File: src/rtl/alu_pkg.sv
// alu_pkg: shared ALU op codes, FIFO entry type and the wide-result helper
package alu_pkg;
    localparam logic [3:0] ALU_ADD = 4'h0;
    localparam logic [3:0] ALU_SUB = 4'h1;
    localparam logic [3:0] ALU_AND = 4'h2;
    localparam logic [3:0] ALU_OR  = 4'h3;
    localparam logic [3:0] ALU_XOR = 4'h4;
    localparam logic [3:0] ALU_SHL = 4'h5;
    localparam logic [3:0] ALU_SHR = 4'h6;
    localparam logic [3:0] ALU_SRA = 4'h7;
    localparam logic [3:0] ALU_MUL = 4'h8;
    localparam logic [3:0] ALU_DIV = 4'h9;
    localparam logic [3:0] ALU_NEG = 4'hA;
    localparam logic [3:0] ALU_NOT = 4'hB;

    typedef struct packed {
        logic [31:0] hi;
        logic [31:0] lo;
        logic        zero;
        logic        neg;
    } result_entry_t;

    // Only mul/div produce a 64-bit hi/lo pair; every other code, defined or not, is single-word.
    function automatic logic is_wide(input logic [3:0] select);
        return select == ALU_MUL || select == ALU_DIV;
    endfunction
endpackage

File: src/rtl/alu_result_stage_if.sv
// alu_result_stage_if: result push side and Z-register pop side of the ALU result stage
interface alu_result_stage_if #(parameter int CNT_W = 16);
    logic [31:0]      z;
    logic [31:0]      hi;
    logic [31:0]      lo;
    logic [3:0]       select;
    logic             in_valid;
    logic             in_ready;
    logic             flush;
    logic             out_valid;
    logic [31:0]      out_lo;
    logic [31:0]      out_hi;
    logic             out_pop;
    logic             out_zero;
    logic             out_neg;
    logic [CNT_W-1:0] acc_count;

    modport master (
        output z, hi, lo, select, in_valid, flush, out_pop,
        input  in_ready, out_valid, out_lo, out_hi, out_zero, out_neg, acc_count
    );
    modport slave (
        input  z, hi, lo, select, in_valid, flush, out_pop,
        output in_ready, out_valid, out_lo, out_hi, out_zero, out_neg, acc_count
    );
endinterface

File: src/rtl/alu_result_fifo.sv
// alu_result_fifo: generic DEPTH x W register FIFO with push/pop/flush and occupancy count
module alu_result_fifo #(
    parameter int DEPTH = 2,
    parameter int W     = 64,
    localparam int AW   = $clog2(DEPTH)
) (
    input  logic         clk,
    input  logic         rst_n,
    input  logic         push,
    input  logic         pop,
    input  logic         flush,
    input  logic [W-1:0] din,
    output logic [W-1:0] dout,
    output logic [AW:0]  count,
    output logic         empty
);
    logic [W-1:0]  mem [DEPTH];
    logic [AW-1:0] wr_ptr, rd_ptr;
    logic          full, do_push, do_pop;

    assign full    = count == (AW+1)'(DEPTH);
    assign empty   = count == '0;
    assign do_push = push & ~full & ~flush;
    assign do_pop  = pop & ~empty & ~flush;
    assign dout    = mem[rd_ptr];

    always_ff @(posedge clk or negedge rst_n) begin
        if (!rst_n) begin
            wr_ptr <= '0;
            rd_ptr <= '0;
            count  <= '0;
        end else if (flush) begin
            wr_ptr <= '0;
            rd_ptr <= '0;
            count  <= '0;
        end else begin
            wr_ptr <= do_push ? wr_ptr + AW'(1) : wr_ptr;
            rd_ptr <= do_pop ? rd_ptr + AW'(1) : rd_ptr;
            count  <= count + (AW+1)'(do_push) - (AW+1)'(do_pop);
        end
    end

    // Storage needs no reset: nothing reads a slot until a push has written it.
    always_ff @(posedge clk) begin
        if (do_push) mem[wr_ptr] <= din;
    end
endmodule

File: src/rtl/alu_result_stage.sv
// alu_result_stage: queues ALU results and presents the oldest as the ZHi/ZLo pair.
// Define ALU_RESULT_FLAGS_EN to store per-entry zero/neg flags for out_zero/out_neg.
module alu_result_stage
    import alu_pkg::*;
#(
    parameter int DEPTH = 2,
    parameter int CNT_W = 16
) (
    input logic               clk,
    input logic               rst_n,
    alu_result_stage_if.slave bus
);
    localparam int AW = $clog2(DEPTH);
`ifdef ALU_RESULT_FLAGS_EN
    localparam int W = $bits(result_entry_t);
`else
    localparam int W = 64;
`endif

    logic             wide, push, empty;
    logic [31:0]      cap_hi, cap_lo;
    logic [W-1:0]     din, dout;
    logic [AW:0]      count;
    logic [CNT_W-1:0] acc;

    assign wide          = is_wide(bus.select);
    assign cap_hi        = wide ? bus.hi : 32'h0;
    assign cap_lo        = wide ? bus.lo : bus.z;
    assign bus.in_ready  = count < (AW+1)'(DEPTH);
    assign bus.out_valid = ~empty;
    assign bus.acc_count = acc;
    assign push          = bus.in_valid & bus.in_ready;

`ifdef ALU_RESULT_FLAGS_EN
    result_entry_t cap, head;
    // Non-wide captures carry hi=0, so the 64-bit zero test reduces to z==0.
    assign cap  = '{hi: cap_hi, lo: cap_lo, zero: {cap_hi, cap_lo} == 64'h0,
                    neg: wide ? bus.hi[31] : bus.z[31]};
    assign din  = cap;
    assign head = dout;
    assign {bus.out_hi, bus.out_lo} = empty ? 64'h0 : {head.hi, head.lo};
    assign bus.out_zero = ~empty & head.zero;
    assign bus.out_neg  = ~empty & head.neg;
`else
    assign din = {cap_hi, cap_lo};
    assign {bus.out_hi, bus.out_lo} = empty ? 64'h0 : dout;
    assign bus.out_zero = 1'b0;
    assign bus.out_neg  = 1'b0;
`endif

    alu_result_fifo #(.DEPTH(DEPTH), .W(W)) fifo (
        .clk   (clk),
        .rst_n (rst_n),
        .push  (push),
        .pop   (bus.out_pop),
        .flush (bus.flush),
        .din   (din),
        .dout  (dout),
        .count (count),
        .empty (empty)
    );

    always_ff @(posedge clk or negedge rst_n) begin
        if (!rst_n) acc <= '0;
        else if (push & ~bus.flush) acc <= acc + CNT_W'(1);
    end
endmodule
File: src/flat_wrapper.sv
// flat-port wrapper written by rule: the top's interface ports become plain ports
module alu_result_stage_flat import alu_pkg::*;
#(
    parameter int DEPTH = 2,
    parameter int CNT_W = 16
)
  (clk, rst_n, bus_z, bus_hi, bus_lo, bus_select, bus_in_valid, bus_flush, bus_out_pop, bus_in_ready, bus_out_valid, bus_out_lo, bus_out_hi, bus_out_zero, bus_out_neg, bus_acc_count);
  alu_result_stage_if #(.CNT_W(CNT_W)) bus_i ();
  input logic clk;
  input logic rst_n;
  input wire logic [$bits(bus_i.z)-1:0] bus_z;
  input wire logic [$bits(bus_i.hi)-1:0] bus_hi;
  input wire logic [$bits(bus_i.lo)-1:0] bus_lo;
  input wire logic [$bits(bus_i.select)-1:0] bus_select;
  input wire logic [$bits(bus_i.in_valid)-1:0] bus_in_valid;
  input wire logic [$bits(bus_i.flush)-1:0] bus_flush;
  input wire logic [$bits(bus_i.out_pop)-1:0] bus_out_pop;
  output wire logic [$bits(bus_i.in_ready)-1:0] bus_in_ready;
  output wire logic [$bits(bus_i.out_valid)-1:0] bus_out_valid;
  output wire logic [$bits(bus_i.out_lo)-1:0] bus_out_lo;
  output wire logic [$bits(bus_i.out_hi)-1:0] bus_out_hi;
  output wire logic [$bits(bus_i.out_zero)-1:0] bus_out_zero;
  output wire logic [$bits(bus_i.out_neg)-1:0] bus_out_neg;
  output wire logic [$bits(bus_i.acc_count)-1:0] bus_acc_count;
  assign bus_i.z = bus_z;
  assign bus_i.hi = bus_hi;
  assign bus_i.lo = bus_lo;
  assign bus_i.select = bus_select;
  assign bus_i.in_valid = bus_in_valid;
  assign bus_i.flush = bus_flush;
  assign bus_i.out_pop = bus_out_pop;
  assign bus_in_ready = bus_i.in_ready;
  assign bus_out_valid = bus_i.out_valid;
  assign bus_out_lo = bus_i.out_lo;
  assign bus_out_hi = bus_i.out_hi;
  assign bus_out_zero = bus_i.out_zero;
  assign bus_out_neg = bus_i.out_neg;
  assign bus_acc_count = bus_i.acc_count;
  alu_result_stage #(.DEPTH(DEPTH), .CNT_W(CNT_W)) u_core (.clk(clk), .rst_n(rst_n), .bus(bus_i));
endmodule
File: config.mk
export PLATFORM = ihp-sg13g2
export DESIGN_NAME = alu_result_stage_flat
export DESIGN_NICKNAME = d
export VERILOG_FILES = /design/src/rtl/alu_pkg.sv /design/src/rtl/alu_result_stage_if.sv /design/src/rtl/alu_result_fifo.sv /design/src/rtl/alu_result_stage.sv /design/src/flat_wrapper.sv
export SDC_FILE = /design/constraint.sdc
export NUM_CORES = 1
export LEC_CHECK = 0
export BUFFER_PORTS_ARGS = -buffer_cell sg13g2_buf_1
export CORE_ASPECT_RATIO = 0.8
export CORE_UTILIZATION = 58
export DETAILED_ROUTE_END_ITERATION = 8
export PLACE_DENSITY_LB_ADDON = 0.05
export SLEW_MARGIN = 40
export SYNTH_ARGS = -nofsm -noshare
export SYNTH_HDL_FRONTEND = slang
export SYNTH_SLANG_ARGS = --single-unit
File: constraint.sdc
create_clock -name clk -period 1.6 [get_ports clk]
set_input_delay 0.32 -clock clk [delete_from_list [all_inputs] [get_ports clk]]
set_output_delay 0.32 -clock clk [all_outputs]
set_load 0.02 [all_outputs]
File: ihp-sg13g2_excerpts/config.mk
# From ihp-sg13g2/config.mk (excerpt)
# The design's config.mk overrides what is set with ?=.
export DONT_USE_CELLS += \
sg13g2_lgcp_1 \
sg13g2_sighold \
sg13g2_slgcp_1 \
sg13g2_dfrbp_2
export IO_PLACER_V ?= Metal2
export IO_PLACER_H ?= Metal3
export MIN_ROUTING_LAYER    ?= Metal2
export MAX_ROUTING_LAYER    ?= Metal5
File: ihp-sg13g2_excerpts/tech.lef
# From ihp-sg13g2/lef/sg13g2_tech.lef (excerpt)
LAYER Metal2
  TYPE ROUTING ;
  DIRECTION VERTICAL ;
  PITCH 0.48 ;
  WIDTH 0.20 ;
END Metal2
LAYER Metal3
  TYPE ROUTING ;
  DIRECTION HORIZONTAL ;
  PITCH 0.42 ;
  WIDTH 0.20 ;
END Metal3
LAYER Metal4
  TYPE ROUTING ;
  DIRECTION VERTICAL ;
  PITCH 0.48 ;
  WIDTH 0.20 ;
END Metal4
LAYER Metal5
  TYPE ROUTING ;
  DIRECTION HORIZONTAL ;
  PITCH 0.42 ;
  WIDTH 0.20 ;
END Metal5
# From ihp-sg13g2/lef/sg13g2_stdcell.lef (excerpt)
SITE CoreSite
  CLASS CORE ;
  SIZE 0.48 BY 3.78 ;
END CoreSite
File: ihp-sg13g2_excerpts/setRC.tcl
# From ihp-sg13g2/setRC.tcl (excerpt)
# Resistance in kohm and capacitance in pF, per um of wire. Final timing uses extracted values instead.
set_layer_rc -layer Metal2 -resistance 2.53519E-03 -capacitance 1.69121E-04
set_layer_rc -layer Metal3 -resistance 1.54329E-03 -capacitance 1.82832E-04
set_layer_rc -layer Metal4 -resistance 6.31424E-04 -capacitance 1.66454E-04
set_layer_rc -layer Metal5 -resistance 6.84051E-04 -capacitance 8.57431E-05
set_wire_rc -signal -resistance 2.07259E-03 -capacitance 1.73072E-04
set_wire_rc -clock -resistance 2.48603E-03 -capacitance 1.44812E-04
File: ihp-sg13g2_excerpts/cells.lib
/* An excerpt, not the whole library; the values are those that the flow read. Cells: for some kinds
   of gate, the type with the most total area after synthesis of run 1. It also covers part of the
   worst setup path after synthesis of run 1. Delay tables are given for some arcs of that path. The
   other tables are samples, cut to their first index points. Other cells, attributes and tables are
   omitted. */
/* ihp-sg13g2/lib/sg13g2_stdcell_typ_1p20V_25C.lib */
library (sg13g2_stdcell_typ_1p20V_25C) {
  delay_model : table_lookup;
  capacitive_load_unit (1,pf);
  leakage_power_unit : "1pW";
  time_unit : "1ns";
  voltage_unit : "1V";
  nom_temperature : 25;
  nom_voltage : 1.2;
  operating_conditions (sg13g2_stdcell_typ_1p20V_25C) {
    process : 1;
    temperature : 25;
    voltage : 1.2;
  }
  power_lut_template (POWER_7x7ds1) {
    variable_1 : input_transition_time;
    variable_2 : total_output_net_capacitance;
  }
  lu_table_template (TIMING_DELAY_7x7ds1) {
    variable_1 : input_net_transition;
    variable_2 : total_output_net_capacitance;
  }
  power_lut_template (passive_POWER_7x1ds1) {
    variable_1 : input_transition_time;
  }
  cell (sg13g2_dfrbpq_1) {
    area : 48.9888;
    cell_leakage_power : 510.516;
    pin (Q) {
      direction : "output";
      function : "IQ";
    }
    pin (CLK) {
      direction : "input";
      capacitance : 0.00276968;
      internal_power () {
        rise_power (passive_POWER_7x1ds1) {
          index_1 ("0.0186, 0.0966");
          values ( \
            "0.0110468, 0.0106605" \
          );
        }
      }
    }
    pin (D) {
      direction : "input";
      capacitance : 0.00141962;
    }
    pin (RESET_B) {
      direction : "input";
      capacitance : 0.00508666;
    }
    ff (IQ,IQN) {
      clear : "RESET_B'";
      clocked_on : "CLK";
      next_state : "D";
    }
  }
  cell (sg13g2_inv_1) {
    area : 5.4432;
    pin (Y) {
      direction : "output";
      function : "!(A)";
      timing () {
        related_pin : "A";
        timing_sense : negative_unate;
        timing_type : combinational;
        cell_fall (TIMING_DELAY_7x7ds1) {
          index_1 ("0.0186, 0.0966, 0.174, 0.3294, 0.6408, 1.263, 2.5074");
          index_2 ("0.001, 0.0234, 0.039, 0.0648, 0.108, 0.18, 0.3");
          values ( \
            "0.0198838, 0.0721482, 0.106608, 0.163526, 0.258838, 0.417664, 0.68239", \
            "0.0396842, 0.11785, 0.155482, 0.21366, 0.309006, 0.467732, 0.732414", \
            "0.0504068, 0.151895, 0.196172, 0.259858, 0.357974, 0.517016, 0.781368", \
            "0.0639681, 0.20284, 0.259958, 0.33725, 0.447722, 0.613551, 0.87889", \
            "0.0825663, 0.278092, 0.355484, 0.457674, 0.59548, 0.788178, 1.07181", \
            "0.10692, 0.382434, 0.493138, 0.633677, 0.820791, 1.06594, 1.40599", \
            "0.138582, 0.518518, 0.678865, 0.883179, 1.1421, 1.4823, 1.92415" \
          );
        }
      }
    }
    pin (A) {
      direction : "input";
      capacitance : 0.00286745;
    }
  }
  cell (sg13g2_mux2_1) {
    area : 18.144;
    cell_leakage_power : 246.339;
    pin (X) {
      direction : "output";
      function : "(!S*A0)+(S*A1)";
      internal_power () {
        related_pin : "S";
        rise_power (POWER_7x7ds1) {
          index_1 ("0.0186, 0.0966, 0.174");
          index_2 ("0.001, 0.0234");
          values ( \
            "0.00907677, 0.00945737", \
            "0.00898543, 0.00934673", \
            "0.00895423, 0.00924473" \
          );
        }
      }
    }
    pin (A0) {
      direction : "input";
      capacitance : 0.00278055;
    }
    pin (A1) {
      direction : "input";
      capacitance : 0.00288461;
    }
    pin (S) {
      direction : "input";
      capacitance : 0.00505031;
    }
  }
  cell (sg13g2_nand2_1) {
    area : 7.2576;
    cell_leakage_power : 81.2456;
    pin (Y) {
      direction : "output";
      function : "!(A*B)";
    }
    pin (A) {
      direction : "input";
      capacitance : 0.00288593;
    }
    pin (B) {
      direction : "input";
      capacitance : 0.00297812;
    }
  }
  cell (sg13g2_nor3_1) {
    area : 9.072;
    pin (Y) {
      direction : "output";
      function : "!(A+B+C)";
      timing () {
        related_pin : "C";
        timing_sense : negative_unate;
        timing_type : combinational;
        cell_rise (TIMING_DELAY_7x7ds1) {
          index_1 ("0.0186, 0.0966, 0.174, 0.3294, 0.6408, 1.263, 2.5074");
          index_2 ("0.001, 0.0234, 0.039, 0.0648, 0.108, 0.18, 0.3");
          values ( \
            "0.05497, 0.255903, 0.392517, 0.618077, 0.995398, 1.62475, 2.67217", \
            "0.079928, 0.28532, 0.42247, 0.648649, 1.02742, 1.6559, 2.70405", \
            "0.0963977, 0.315647, 0.452484, 0.678887, 1.0568, 1.68655, 2.73439", \
            "0.11943, 0.375461, 0.516709, 0.74326, 1.12112, 1.75048, 2.79877", \
            "0.152682, 0.473243, 0.633798, 0.873176, 1.25466, 1.88333, 2.93113", \
            "0.200094, 0.611651, 0.809913, 1.09075, 1.50509, 2.14683, 3.19143", \
            "0.268871, 0.802406, 1.05985, 1.41127, 1.91209, 2.6306, 3.7215" \
          );
        }
      }
    }
    pin (A) {
      direction : "input";
      capacitance : 0.00301098;
    }
    pin (B) {
      direction : "input";
      capacitance : 0.00302226;
    }
    pin (C) {
      direction : "input";
      capacitance : 0.00289876;
    }
  }
}
**Word-level counts from Yosys, hierarchy flattened**

Memory sizes are Yosys's and may differ from the RTL's.
Index checks and enable logic that the tools add are counted.

- Register bits after elaboration: 20
- ROM bits: 0
- Output and inout bits: 84
- Bits of input ports: 105
- RAM bits: 128
- Latch bits: 0
- Memories: 1

Memories:

| memory | words | width | rd ports | clocked after Yosys merged registers in | write ports | RTL line | RTL |
|---|---|---|---|---|---|---|---|
| u_core.fifo.mem | 2 | 64 | 1 | 0 | 1 | alu_result_fifo.sv:17 | `logic [W-1:0] mem [DEPTH];` |

- Add/sub/neg operators: 5
- Shifts and indexed selects: 0
- Eq/ne operators: 3
- Bitwise operators: 9
- Reductions and logical operators: 4
- Div/mod/pow operators: 0
- Multiplexer cells: 10
- $lt $le $gt $ge: 1
- $mul: 0

Operator list:

| kind | number |
|---|---|
| 32-bit 2-to-1 mux | 2 |
| 64-bit 2-to-1 mux | 1 |
| 16-bit by 1-bit adder with 16-bit output, second input constant | 1 |
| 4-bit equality test, second input constant | 2 |
| 1-bit bitwise AND | 6 |
| 1-bit 2-to-1 mux | 6 |
| 2-bit nonzero test | 2 |
| 1-bit inverter | 3 |
| 1-bit adder, second input constant | 2 |
| 2-bit by 1-bit adder with 2-bit output | 1 |
| 2-bit equality test, second input constant | 1 |
| 2-bit zero test | 1 |
| 2-bit < comparator, second input constant | 1 |
| 2-bit 2-to-1 mux | 1 |
| 2-bit by 1-bit subtractor with 2-bit output | 1 |
| 1-bit logical OR | 1 |

**Logic depth before layout (Yosys ltp)**

Gate-level depths: netlist of run 1.

- Depth after elaboration: 7
- Gate-level depth with buffers: 8
- Gate-level depth less buffers: 5

**Cells and area by module**

From an unflattened synthesis of run 1, not the netlist that was laid out.

- Cell total of the unflattened synthesis: 577
- Area total of the unflattened synthesis: 13,662.4 sq um

By module, submodules not included:

| module | cells an instance | times used | area each (sq um) |
|---|---|---|---|
| alu_result_fifo | 373 | 1 | 10,819.3 |
| alu_result_stage | 204 | 1 | 2,843.2 |

**Worst setup path before layout of run 1**

OpenSTA, ideal clock, no wires.

- Kind: input to register
- From: input bus_select[3]
- To: memory u_core.fifo.mem[0][10]
- Path slack: 0.475 ns
- Setup time: 0.122 ns
- Required time: 1.478 ns
- Arrival: 1.004 ns
- Stages: 6
- Cell sequence: inv_1 > nor3_1 > buf_2 > buf_2 > mux2_1 > mux2_1

- Longest elaborated chain between the ends: 3
- Elaborated cells between the ends (all ways): 4
- Those cells by class: eq/ne: 2; mux: 1; reduce/logical: 1

Ends and longest elaborated chain:

| item | RTL line | RTL |
|---|---|---|
| from (decl) | flat_wrapper.sv:14 | `input wire logic [$bits(bus_i.select)-1:0] bus_select;` |
| 4-bit equality test | alu_pkg.sv:25 | `return select == ALU_MUL \|\| select == ALU_DIV;` |
| 1-bit logical OR * | alu_pkg.sv:25 |  |
| 32-bit 2-to-1 mux * | alu_result_stage.sv:28 | `assign cap_lo = wide ? bus.lo : bus.z;` |
| to (decl) | alu_result_fifo.sv:17 |  |

Mark *: on every way between the ends. The rest lies on a longest branch, timed or not.

**Worst setup path after layout of run 1**

- From: register u_core.fifo.rd_ptr
- To: output bus_out_hi[12]

- Longest elaborated chain between the ends: 2

Ends and longest elaborated chain:

| item | RTL line | RTL |
|---|---|---|
| from (decl) | alu_result_fifo.sv:18 | `logic [AW-1:0] wr_ptr, rd_ptr;` |
| from (signal assigned) | alu_result_fifo.sv:38 | `rd_ptr <= do_pop ? rd_ptr + AW'(1) : rd_ptr;` |
| memory read 2 x 64 bit | -- |  |
| 64-bit 2-to-1 mux | alu_result_stage.sv:46 | `assign {bus.out_hi, bus.out_lo} = empty ? 64'h0 : dout;` |
| to (decl) | flat_wrapper.sv:21 | `output wire logic [$bits(bus_i.out_hi)-1:0] bus_out_hi;` |

No other way between the ends.

**Use of the excerpt's cells after synthesis of run 1**

Instances and area:

| cell | number | area (sq um) |
|---|---|---|
| dfrbpq_1 | 148 | 7,250.3 |
| mux2_1 | 96 | 1,741.8 |
| nand2_1 | 165 | 1,197.5 |
| inv_1 | 6 | 32.7 |
| nor3_1 | 2 | 18.1 |
| other types (24) | 300 | 2,937.5 |
| total | 717 | 13,177.9 |

**Worst setup path after synthesis of run 1, arc by arc**

OpenSTA, ideal clock, no wires.

- Kind: input to register
- Input arrival: 0.3200 ns

Arcs:

| cell | timing arc | edges | slew at the input (ns) | load (pF) | cell delay (ns) |
|---|---|---|---|---|---|
| inv_1 | A to Y | rise to fall | 0.0000 | 0.0028 | 0.0189 |
| nor3_1 | C to Y | fall to rise | 0.0121 | 0.0027 | 0.0678 |
| buf_2 | A to X | rise to rise | 0.0724 | 0.0356 | 0.1355 |
| buf_2 | A to X | rise to rise | 0.0832 | 0.0510 | 0.1639 |
| mux2_1 | S to X | rise to fall | 0.1128 | 0.0055 | 0.1896 |
| mux2_1 | A0 to X | fall to fall | 0.0418 | 0.0014 | 0.1080 |

- Arrival: 1.0037 ns
- Required time: 1.4782 ns
- Path slack: 0.4745 ns

==> results of run 1 <==
-- metrics by stage --
stage | worst slack, ps | util [%] | setup TNS [ps] | hold WS (ps) | instance area [sq um]
global route | -15.32 | 78.02 | -20.07 | 123.7 | 17340
CTS | 5.858 | 77.46 | 0 | 123.6 | 17220
finish | 67.26 | 78.02 | 0 | 139.9 | 17340
global placement | 212.7 | 70.28 | 0 | 270.8 | 15620
detailed placement | 145.2 | 70.28 | 0 | 274.8 | 15620
floorplan | 474.5 | - | 0 | 262.6 | 14110
-- where the power goes --
group	internal [mW]	switching, mW	total, mW
combinational	0.639	0.659	1.30
clock	2.98	1.31	4.30
sequential	5.90	0.272	6.18
total	9.53	2.24	11.8
-- final cells by class --
class,instances,area (sq um)
Fill cell,922,4886
Timing Repair Buffer,274,2241
Multi-Input combinational cell,504,5303
Inverter,6,32.66
Clock buffer,49,1504
Sequential cell,148,7250
Tie cell,130,943.5
Clock inverter,12,65.32
-- Yosys cell counts, types with 11 or more instances --
master	instances
a21oi_1	66
buf_1	28
buf_2	11
buf_4	15
dfrbpq_1	148
mux2_1	96
nand2_1	165
nand2b_1	64
o21ai_1	65
xnor2_1	16
-- logic make-up (layout without fill, tap and decap cells) --
kind of cell    after synthesis  after routing
other cells                   2            130
mux                          96             96
flops                       148            148
simple gates                257            257
buf+inv                      63            341
compound gates              133            133
xor+xnor                     18             18
-- worst max-delay path: cells and delay by family, from the launching register on --
kind	cells	cell delay (ps)
flip-flops	1	200
buffers and inverters	4	520
AND/OR/NAND/NOR	1	60
AO/OA/AOI/OAI	1	80
-- path summary, 6_finish.rpt --
| kind | end | cells past startpoint | from |
|---|---|---|---|
| hold reg to reg | u_core.bus.acc_count[15] | 1 | u_core.bus.acc_count[15] |
| min in group asynchronous | u_core.bus.acc_count[4] | 1 | rst_n |
| max in group asynchronous | u_core.fifo.count[1] | 2 | rst_n |
| setup / recovery | bus_out_hi[12] | 6 | u_core.fifo.rd_ptr |
| hold / removal | u_core.fifo.mem[0][62] | 3 | bus_hi[30] |
| setup reg to reg | u_core.bus.acc_count[14] | 5 | u_core.fifo.count[1] |
-- metal layers --
metal   share of wire, %  up-vias
Metal1                 -     3189
Metal5             0.011        -
Metal2                57     2718
Metal3                42       78
Metal4               1.7        2
-- state kept, by name, indices dropped and copies added (netlist names) --
signal	flops
u_core.fifo.mem	128
u_core.bus.acc_count	16
u_core.fifo.count	2
u_core.fifo.rd_ptr	1
u_core.fifo.wr_ptr	1
==> summary.md, run 1 <==
| Metric | Value |
|---|---|
| Status | finished, violations left |
| Violated checks | fanout limit |
| Via count | around 6000 |
| Synth top area share | a little under three fifths |
| Most numerous cell on the critical path | buf_2 |
| Initial antenna violation count | 0 |
| Grt peak-use layer | Metal2 |
| Largest net degree at the start of global routing | 17 |
| Ys Warns | 1 |
| Clock transition at path regs | roughly 20 ps |
| Max-fanout violation count | 1 |
| Worst setup SP type | register |
| Cell Chain, Critical Path | buf_4, buf_2, buf_2, nand2_1, a21oi_1, buf_1 |
| Post-synthesis cell area | approximately 0.013 sq mm |
| CTS Hold Bufs | 0 |
| Total Power | 11.77 mW |
| Crit path DAT | ~1200 ps |
| Max VDD drop | ~37000 uV |
| Inst Count DP | about 1100 |
| Die width | around 200 microns |
| Avg Inst Size Synth | ~18 sq um |
| Antenna cells | 0 |
| Metal3 usage | around 16% |
| Largest family of logic cells by synthesized area | simple AND/OR/NAND/NOR gates |
| WL Metal2 | 15270 microns |
| Syn-to-layout area delta | 31.58% |
| Worst EP required | 1280 ps |
| Hold Crit Class | in2reg |
| Power density over the cells | roughly 680 mW/mm^2 |
| Max incr delay on CP | around 200 ps |
| Sequential area share after synthesis | a little under three fifths |
| Critical Path End Type | output port |
| Clock Root Buffer | buf_8 |
| GRT overflow | 0 |
| FF+latch count, synth | between 100 and 150 |
| Drt pass-1 iters | 4 |
| GR Util Metal2 | approximately 27% |
| Fin. Hold Viols | 0 |
| CTS buffer count | between 40 and 50 |
| Post-DP HPWL | approximately 21000 microns |
| Die Height | 169.8 microns |
| DRC viols | 0 |
| Fraction of the mapped netlist area in compound gates | under 10% |
| Cell Count, Final, Fillers Out | around 1100 |
| Critical path type | reg2out |
| Post-synth top flop | dfrbpq_1 |
| CTS resizes | 15 |
| Max Clock Freq | 0.6524 GHz |
| Total wire length | about 27000 microns |
| Static Leak | approximately 430 nW |
| Max-slew violations | 0 |
| Vias in the first global route | between 6000 and 7000 |
| Metal4 Use GR | 0.03952% |
| Crit path time final | about 1500 ps |
| H-tree level count | 5 |
| Share of cells above drive strength 1 | between 10% and 20% |
| CP max FO | 8 |
| CTS tree | done |
| Area of the core | 0.02223 sq mm |
| IO Count | about 190 |
| Mux cell area share after synthesis | 13.22% |
| GRT Util Overall | a little over a tenth |
| Simple-Gate Fraction of Synth Area | between 15 and 20% |
| Vias per Instance | 5.331 |
| Commonest non-fill, non-tap cell in the layout | buf_1 |
| Post-DRT Antenna Nets | 0 |
| Skew final | 6.250 ps |
| Worst rel slew slack | roughly nine tenths |
| CP max-delay cell | dfrbpq_1 |
| Worst slew pin tran | approximately 280 ps |
| Port bufs | 185 |
| Netlist cell types | 29 |
| Unrepaired setup endpoints after global routing | true |
| Routed wire per std cell | roughly 24 microns |
| Maxcap violations | 0 |
| Post-synth top area cell | dfrbpq_1 |
| # nets final | 1218 |
| Xor/xnor cell area share of the yosys netlist | 1.983% |
| Initial DRC count | approximately 200 |
| Routed wire length on Metal3 | 11260 microns |
| Die area | between 0.03 and 0.04 sq mm |
| Row Count | 35 |
| Final setup fails | 0 |
| Syn Inst Count | between 700 and 800 |
| Tap cells | 0 |
| Initial core utilization | between 50 and 60% |
| Fin crit share | between 90% and 100% |
| Top cells by area, synth | dfrbpq_1, mux2_1, nand2_1, a21oi_1, o21ai_1 |
| RePlAce Congestion | 0.5424 |
| Most frequent cells in the layout | buf_1, nand2_1, dfrbpq_1 |
| R2r setup slk | around 350 ps |
| First-pass GRT wire length | approximately 42000 microns |
| CTS sink cnt | 148 |
| DR WL Metal4 | about 450 microns |
| Clock Tree Buf Depth | 3 |
| Clock latency on the worst-skew pair | approximately 370 ps |
| Post-CTS setup buffer count | 0 |
Power figures use the tool's default switching activity.
==> run 2, diff against run 1 <==
--- a/config.mk
+++ b/config.mk
@@ -10,6 +10,7 @@
 export CORE_UTILIZATION = 58
 export DETAILED_ROUTE_END_ITERATION = 8
 export PLACE_DENSITY_LB_ADDON = 0.05
+export REMOVE_ABC_BUFFERS = 1
 export SLEW_MARGIN = 40
 export SYNTH_ARGS = -nofsm -noshare
 export SYNTH_HDL_FRONTEND = slang
==> run 2 against run 1 <==
The run still ends with fanout limit unresolved; register-to-register slack hardly changed; via count is 1.2% lower; maximum frequency rose by 0.90%; sequential power about the same; sequential share of layout area shrank 0.18 points; clock power is essentially flat.
==> summary.md, run 2 (synthesis results as in run 1) <==
| Metric | Value |
|---|---|
| Post-DRT Antenna Nets | 0 (unchanged) |
| FILL cells | 889 (-3.6%) |
| CTS tree | done |
| Total wire length | 26750 microns (-0.85%) |
| Max Clock Freq | 0.6583 GHz (+0.90%) |
| Die area | 0.03456 sq mm (unchanged) |
| Port bufs | 185 (unchanged) |
| Critical path type | reg2out |
| Power density over the cells | 674.6 mW/mm^2 (-0.61%) |
| Hold Crit Start | bus_hi[6] |
| Worst slew pin tran | 228.4 ps (-50.28 ps) |
| Register area | 0.007254 sq mm (about the same) |
| Routed wire per std cell | 23.63 microns (-1.6%) |
| CTS buffer count | 49 (unchanged) |
| Area of the core | 0.02223 sq mm (unchanged) |
| Most frequent cells in the layout | buf_1, nand2_1, dfrbpq_1 |
| Initial antenna violation count | 0 (unchanged) |
| Worst rel slew slack | 90.89% (+2.0 points) |
| Tap cells | 0 (unchanged) |
| R2r startpoint | u_core.fifo.count[1] |
| Static Leak | 431.4 nW (+1.1%) |
| Clock Tree Buf Depth | 3 (unchanged) |
| H-tree level count | 5 (unchanged) |
| Hold Crit Class | in2reg |
| Max-slew violations | 0 (unchanged) |
| Die Height | 169.8 microns (unchanged) |
| RePlAce Congestion | 0.5296 (-2.4%) |
| Violated checks | fanout limit |
| Worst setup SP type | register |
| CTS Hold Bufs | 0 (unchanged) |
| Critical Path End Type | output port |
| Multi-input logic area | 0.005331 sq mm (+0.51%) |
| Fin crit share | 94.94% (-0.86 points) |
| Vias per Instance | 5.228 (-1.9%) |
| IO Count | 189 (unchanged) |
| Drt pass-1 iters | 4 (unchanged) |
| Status | finished, violations left |
| Reg with most FFs | u_core.fifo.mem |
| Via count | 5918 (-1.2%) |
| Syn-to-layout area delta | 32.22% |
| Fin. Hold Viols | 0 (unchanged) |
| Skew final | 6.865 ps (+0.6157 ps) |
| Row Count | 35 (unchanged) |
| Final setup fails | 0 (unchanged) |
| Max incr delay on CP | 220 ps (+20 ps) |
| Commonest non-fill, non-tap cell in the layout | buf_1 |
| Initial core utilization | 59.29% (unchanged) |
| Clock Root Buffer | buf_8 |
| CTS sink cnt | 148 (unchanged) |
| Max-fanout violation count | 1 (unchanged) |
| Max reg flops | 128 (unchanged) |
| Clock transition at path regs | 20 ps (about the same) |
| Maxcap violations | 0 (unchanged) |
| Antenna cells | 0 (unchanged) |
| Total Power | 11.75 mW (-0.13%) |
| Final setup TNS | 0 ps (unchanged) |
| Crit path DAT | 1200 ps (about the same) |
| Worst EP required | 1280 ps (about the same) |
| Worst setup path start | u_core.fifo.rd_ptr |
| Post-DP HPWL | 20910 microns (-0.80%) |
| GRT Util Overall | 10.37% (-0.034 points) |
| DRC viols | 0 (unchanged) |
| Initial DRC count | 246 (+22%) |
| # nets final | 1227 (+0.74%) |
| First-pass GRT wire length | 41880 microns (-0.44%) |
| Vias in the first global route | 6248 (-1.8%) |
| Crit path time final | 1519 ps (-13.74 ps) |
| GRT overflow | 0 (unchanged) |
| Max VDD drop | 16300 uV (-56%) |
| Clock latency on the worst-skew pair | 360 ps (about the same) |
| Die width | 203.5 microns (unchanged) |
| CP max FO | 8 (unchanged) |
| Largest net degree at the start of global routing | 17 (unchanged) |
| Cell Chain, Critical Path | buf_8, buf_8, buf_2, nand2b_1, a21oi_2, buf_2 |
| CP max-delay cell | dfrbpq_2 |
| Share of cells above drive strength 1 | 11.04% (+0.090 points) |
[run 2: cell types whose count changed in the layout (fill, tap and decap cells not counted), sizes merged]
cell,previous run,this run
buf,323,332
[run 2: report_power, final]
group	internal, mW	switching, mW	total [mW]
combinational	0.647	0.648	1.30
clock	2.98	1.31	4.29
sequential	5.91	0.262	6.17
total	9.54	2.22	11.8
[run 2: final timing paths]
kind                                            to  slack, ps  cells past startpoint
max                                 bus_out_lo[25]         80                      6
min in group asynchronous  u_core.bus.acc_count[6]        220                      1
max reg2reg                 u_core.fifo.mem[0][26]        350                      5
min reg2reg                 u_core.fifo.mem[0][53]        280                      2
min                         u_core.fifo.mem[0][38]        140                      3
max in group asynchronous       u_core.fifo.wr_ptr       1080                      2
[run 2: per-stage QoR]
| step | utilization [%] | cells | hold WS (ps) | setup slack (ps) | cell area [sq um] |
|---|---|---|---|---|---|
| 2_1_floorplan | - | 788 | 262.6 | -1813 | 13520 |
| 3_3_place_gp | 70.40 | 1070 | 269.2 | 155.9 | 15650 |
| 3_5_place_dp | 70.40 | 1070 | 275.8 | 133.7 | 15650 |
| 4_1_cts | 77.61 | 1132 | 115.4 | 5.877 | 17250 |
| 5_1_grt | 78.39 | 1132 | 127.3 | -8.091 | 17420 |
| 6_report | 78.39 | 1132 | 138.5 | 80.99 | 17420 |
[run 2: cell type report]
cell class / instances / share of cell area [%]
repair buffers: 283 / 13.16
clock inverters: 12 / 0.3749
tie cells: 130 / 5.415
clock buffers: 49 / 8.633
inverters: 6 / 0.1874
flip-flops and latches: 148 / 41.63
multi-input cells: 504 / 30.59
[run 2: worst max-delay path, delay by kind of cell, from the launching register on]
| family | cells | cell delay, ps |
|---|---|---|
| buffers and inverters | 4 | 400 |
| flip-flops | 1 | 220 |
| AO/OA/AOI/OAI | 1 | 90 |
| AND/OR/NAND/NOR | 1 | 120 |
[run 2: what timing repair did]
| item | in CTS | in global routing |
|---|---|---|
| resized for setup | 11 | 49 |
| setup endpoints to repair | 60 | 54 |
| setup buffers | 1 | 0 |
| pin swaps | 0 | 1 |
[run 2: metal layers]
layer / vias up / routed length, microns / track usage [%]
Metal4: 0 / 361 / 0.02634
Metal5: - / 0 / 0
Metal3: 74 / 10990 / 15.55
Metal1: 3204 / - / -
Metal2: 2640 / 15390 / 27.37
==> run 3, diff against run 2 <==
--- a/config.mk
+++ b/config.mk
@@ -7,7 +7,7 @@
 export LEC_CHECK = 0
 export BUFFER_PORTS_ARGS = -buffer_cell sg13g2_buf_1
 export CORE_ASPECT_RATIO = 0.8
-export CORE_UTILIZATION = 58
+export CORE_UTILIZATION = 49
 export DETAILED_ROUTE_END_ITERATION = 8
 export PLACE_DENSITY_LB_ADDON = 0.05
 export REMOVE_ABC_BUFFERS = 1
==> constraint.sdc (replaced) <==
create_clock -name clk -period 1.3 [get_ports clk]
set_input_delay 0.26 -clock clk [delete_from_list [all_inputs] [get_ports clk]]
set_output_delay 0.26 -clock clk [all_outputs]
set_load 0.02 [all_outputs]
==> run 3 against run 2 <==
The run ends with fanout limit, setup timing unresolved; routed wire length is 1.0% higher; clock power is 22% higher; worst hold slack worse by 55 ps; sequential cell count stayed put; final area is 12% higher; critical path depth stayed put; combinational power is 66% higher; first-iteration DRC count is 24% lower; largest power group unchanged.
==> summary.md, run 3 (synthesis results as in run 1) <==
| Metric | Value |
|---|---|
| Clock Root Buffer | buf_8 |
| Most frequent cells in the layout | nand2_1, buf_1, dfrbpq_1 |
| Area of the core | 0.02627 sq mm (+18%) |
| Max Clock Freq | 0.7242 GHz |
| Sequential share of power | 50.5% (-2.0 points) |
| Reg with most FFs | u_core.fifo.mem |
| Fin area | 0.01955 sq mm (+12%) |
| Status | finished, violations left |
| Die area | 0.03967 sq mm (+15%) |
| Critical Path End Type | output port |
| Initial DRC count | 186 (-24%) |
| Post-DRT Antenna Nets | 0 (unchanged) |
| First-pass GRT wire length | 41330 microns (-1.3%) |
| Post-DP HPWL | 20550 microns (-1.7%) |
| Sw frac | 18.76% (-0.11 points) |
| CP max-delay cell | dfrbpq_2 |
| Fin. Hold Viols | 0 (unchanged) |
| Worst path bufs/invs | 4 (unchanged) |
| DR WL Metal4 | 116 microns (-68%) |
| GRT overflow | 0 (unchanged) |
| Static Leak | 602.0 nW (+40%) |
| Internal power | 12.17 mW (+28%) |
| Largest net degree at the start of global routing | 17 (unchanged) |
| IO Count | 189 (unchanged) |
| Final setup margin | -80.82 ps (-161.8 ps) |
| Skew final | 7.357 ps (+0.4918 ps) |
| Max VDD drop | 16340 uV (+0.25%) |
| Vias per Instance | 5.066 (-3.1%) |
| Sw Pwr | 2.812 mW (+27%) |
| Vias in the first global route | 6303 (+0.88%) |
| RePlAce Congestion | 0.5436 (+2.6%) |
| Clock Tree Buf Depth | 3 (unchanged) |
| Combinational power share | 14.4% (+3.4 points) |
| Unrepaired setup endpoints after global routing | true |
| Worst setup SP type | register |
| GRT Util Overall | 8.916% (-1.5 points) |
| Top layer in use | Metal4 |
| Routed wire per std cell | 23.64 microns (about the same) |
| Die Height | 181.7 microns (+7.0%) |
| Critical path type | reg2out |
| Worst rel slew slack | 90.75% (-0.14 points) |
| Final setup TNS | -2063 ps (-2063 ps) |
| Fin crit share | 106.2% |
| Max incr delay on CP | 200 ps (-20 ps) |
| Drt pass-1 iters | 4 (unchanged) |
| Port bufs | 185 (unchanged) |
| Hold Crit Class | in2reg |
| Delay-heaviest family, CP | buffers and inverters |
| Violated checks | fanout limit, setup timing |
| CTS sink cnt | 148 (unchanged) |
| Cell Chain, Critical Path | buf_8, buf_16, buf_16, nand2b_1, a21oi_2, buf_8 |
| CP max FO | 8 (unchanged) |
| Syn-to-layout area delta | 48.38% |
| Fin Hold WS | 83.76 ps (-54.72 ps) |
| Initial antenna violation count | 0 (unchanged) |
| Tap cells | 0 (unchanged) |
| # nets final | 1238 (+0.90%) |
| Cell Count, Final, Fillers Out | 1143 (+0.97%) |
| Pre-CTS setup slack | 13.49 ps (-120.3 ps) |
| Max-slew violations | 0 (unchanged) |
| Die width | 218.4 microns (+7.3%) |
| Crit path time final | about 1400 ps |
| Max-fanout violation count | 1 (unchanged) |
| WL Metal2 | 15220 microns (-1.1%) |
| Share of cells above drive strength 1 | 23.10% (+12 points) |
| Row Count | 38 (+8.6%) |
| Inst Count DP | 1074 (+0.37%) |
| Power density over the cells | 766.3 mW/mm^2 (+14%) |
| Clock latency on the worst-skew pair | 370 ps (about the same) |
| Worst slew pin tran | 231.9 ps (+3.462 ps) |
| H-tree level count | 5 (unchanged) |
| Initial core utilization | 50.17% (-9.1 points) |
| CTS Hold Bufs | 0 (unchanged) |
| Routed wire length on Metal3 | 11680 microns (+6.3%) |
| Clock transition at path regs | 20 ps (about the same) |
| Worst EP required | 1040 ps (-240 ps) |
| Post-Place Cell Area | 0.01591 sq mm (+1.7%) |
| Total wire length | 27020 microns (+1.0%) |
| Clock power share | 35.1% (-1.4 points) |
| Final setup fails | 58 (+58) |
| Max reg flops | 128 (unchanged) |
| Maxcap violations | 0 (unchanged) |
| Crit path DAT | 1120 ps (-80 ps) |
| DRC viols | 0 (unchanged) |
| Antenna cells | 0 (unchanged) |
| Via count | 5790 (-2.2%) |
| CTS buffer count | 49 (unchanged) |
| CTS tree | done |
run 3: cell types whose count changed in the layout (fill, tap and decap cells not counted), moves of 9 or more:
cell     before  now
buf_16       16   29
buf_1       222  157
buf_4         5   14
buf_2        49   30
a21oi_2       7   59
a21oi_1      59    7
buf_8        40  113
run 3: layout make-up:
class | instances | area, sq um
Clock inverter | 12 | 65.32
Multi-Input combinational cell | 504 | 5648
Timing Repair Buffer | 294 | 4091
Inverter | 6 | 45.36
Tie cell | 130 | 943.5
Sequential cell | 148 | 7256
Fill cell | 1139 | 6715
Clock buffer | 49 | 1504
run 3: path summary, 6_finish.rpt:
check,start,endpoint,slack (ps),cells after the start
hold / removal,bus_hi[24],u_core.fifo.mem[1][56],80,3
setup / recovery,u_core.fifo.rd_ptr,bus_out_lo[4],-80,6
hold reg to reg,u_core.bus.acc_count[15],u_core.bus.acc_count[15],280,1
max in group asynchronous,rst_n,u_core.bus.acc_count[4],840,2
setup reg to reg,u_core.fifo.count[1],u_core.fifo.mem[0][23],100,6
min in group asynchronous,rst_n,u_core.bus.acc_count[10],200,1
run 3: per-layer routing:
layer   up-vias  track usage [%]
Metal1     3235                -
Metal2     2522            21.90
Metal3       33            14.53
Metal4        0                0
Metal5        -                0
run 3: per-stage QoR:
step / power, mW / utilization, %
after floorplan: 8.652 / -
after CTS: 14.85 / 71.83
after global placement: 9.149 / 60.58
after detailed placement: 9.192 / 60.58
after global routing: 15.52 / 74.44
final: 14.98 / 74.44
run 3: timing repair:
item / in CTS / in global routing
pin swaps: 38 / 18
gates resized for setup: 209 / 68
setup buffers: 4 / 4
setup endpoints to repair: 65 / 67
hold endpoints to repair: 0 / 0
run 3: worst min-delay path, stage by stage:
cell,delay [ps]
buf_1,50
nand2_1,50
o21ai_1,50
run 3: power groups by stage:
stage / Sequential (mW) / Clock, mW / Combinational (mW)
3_5_place_dp: 7.62 / 0 / 1.58
2_1_floorplan: 7.61 / 0 / 1.04
4_1_cts: 7.57 / 5.31 / 1.97
5_1_grt: 7.64 / 5.54 / 2.34
6_report: 7.57 / 5.25 / 2.16
3_3_place_gp: 7.60 / 0 / 1.55
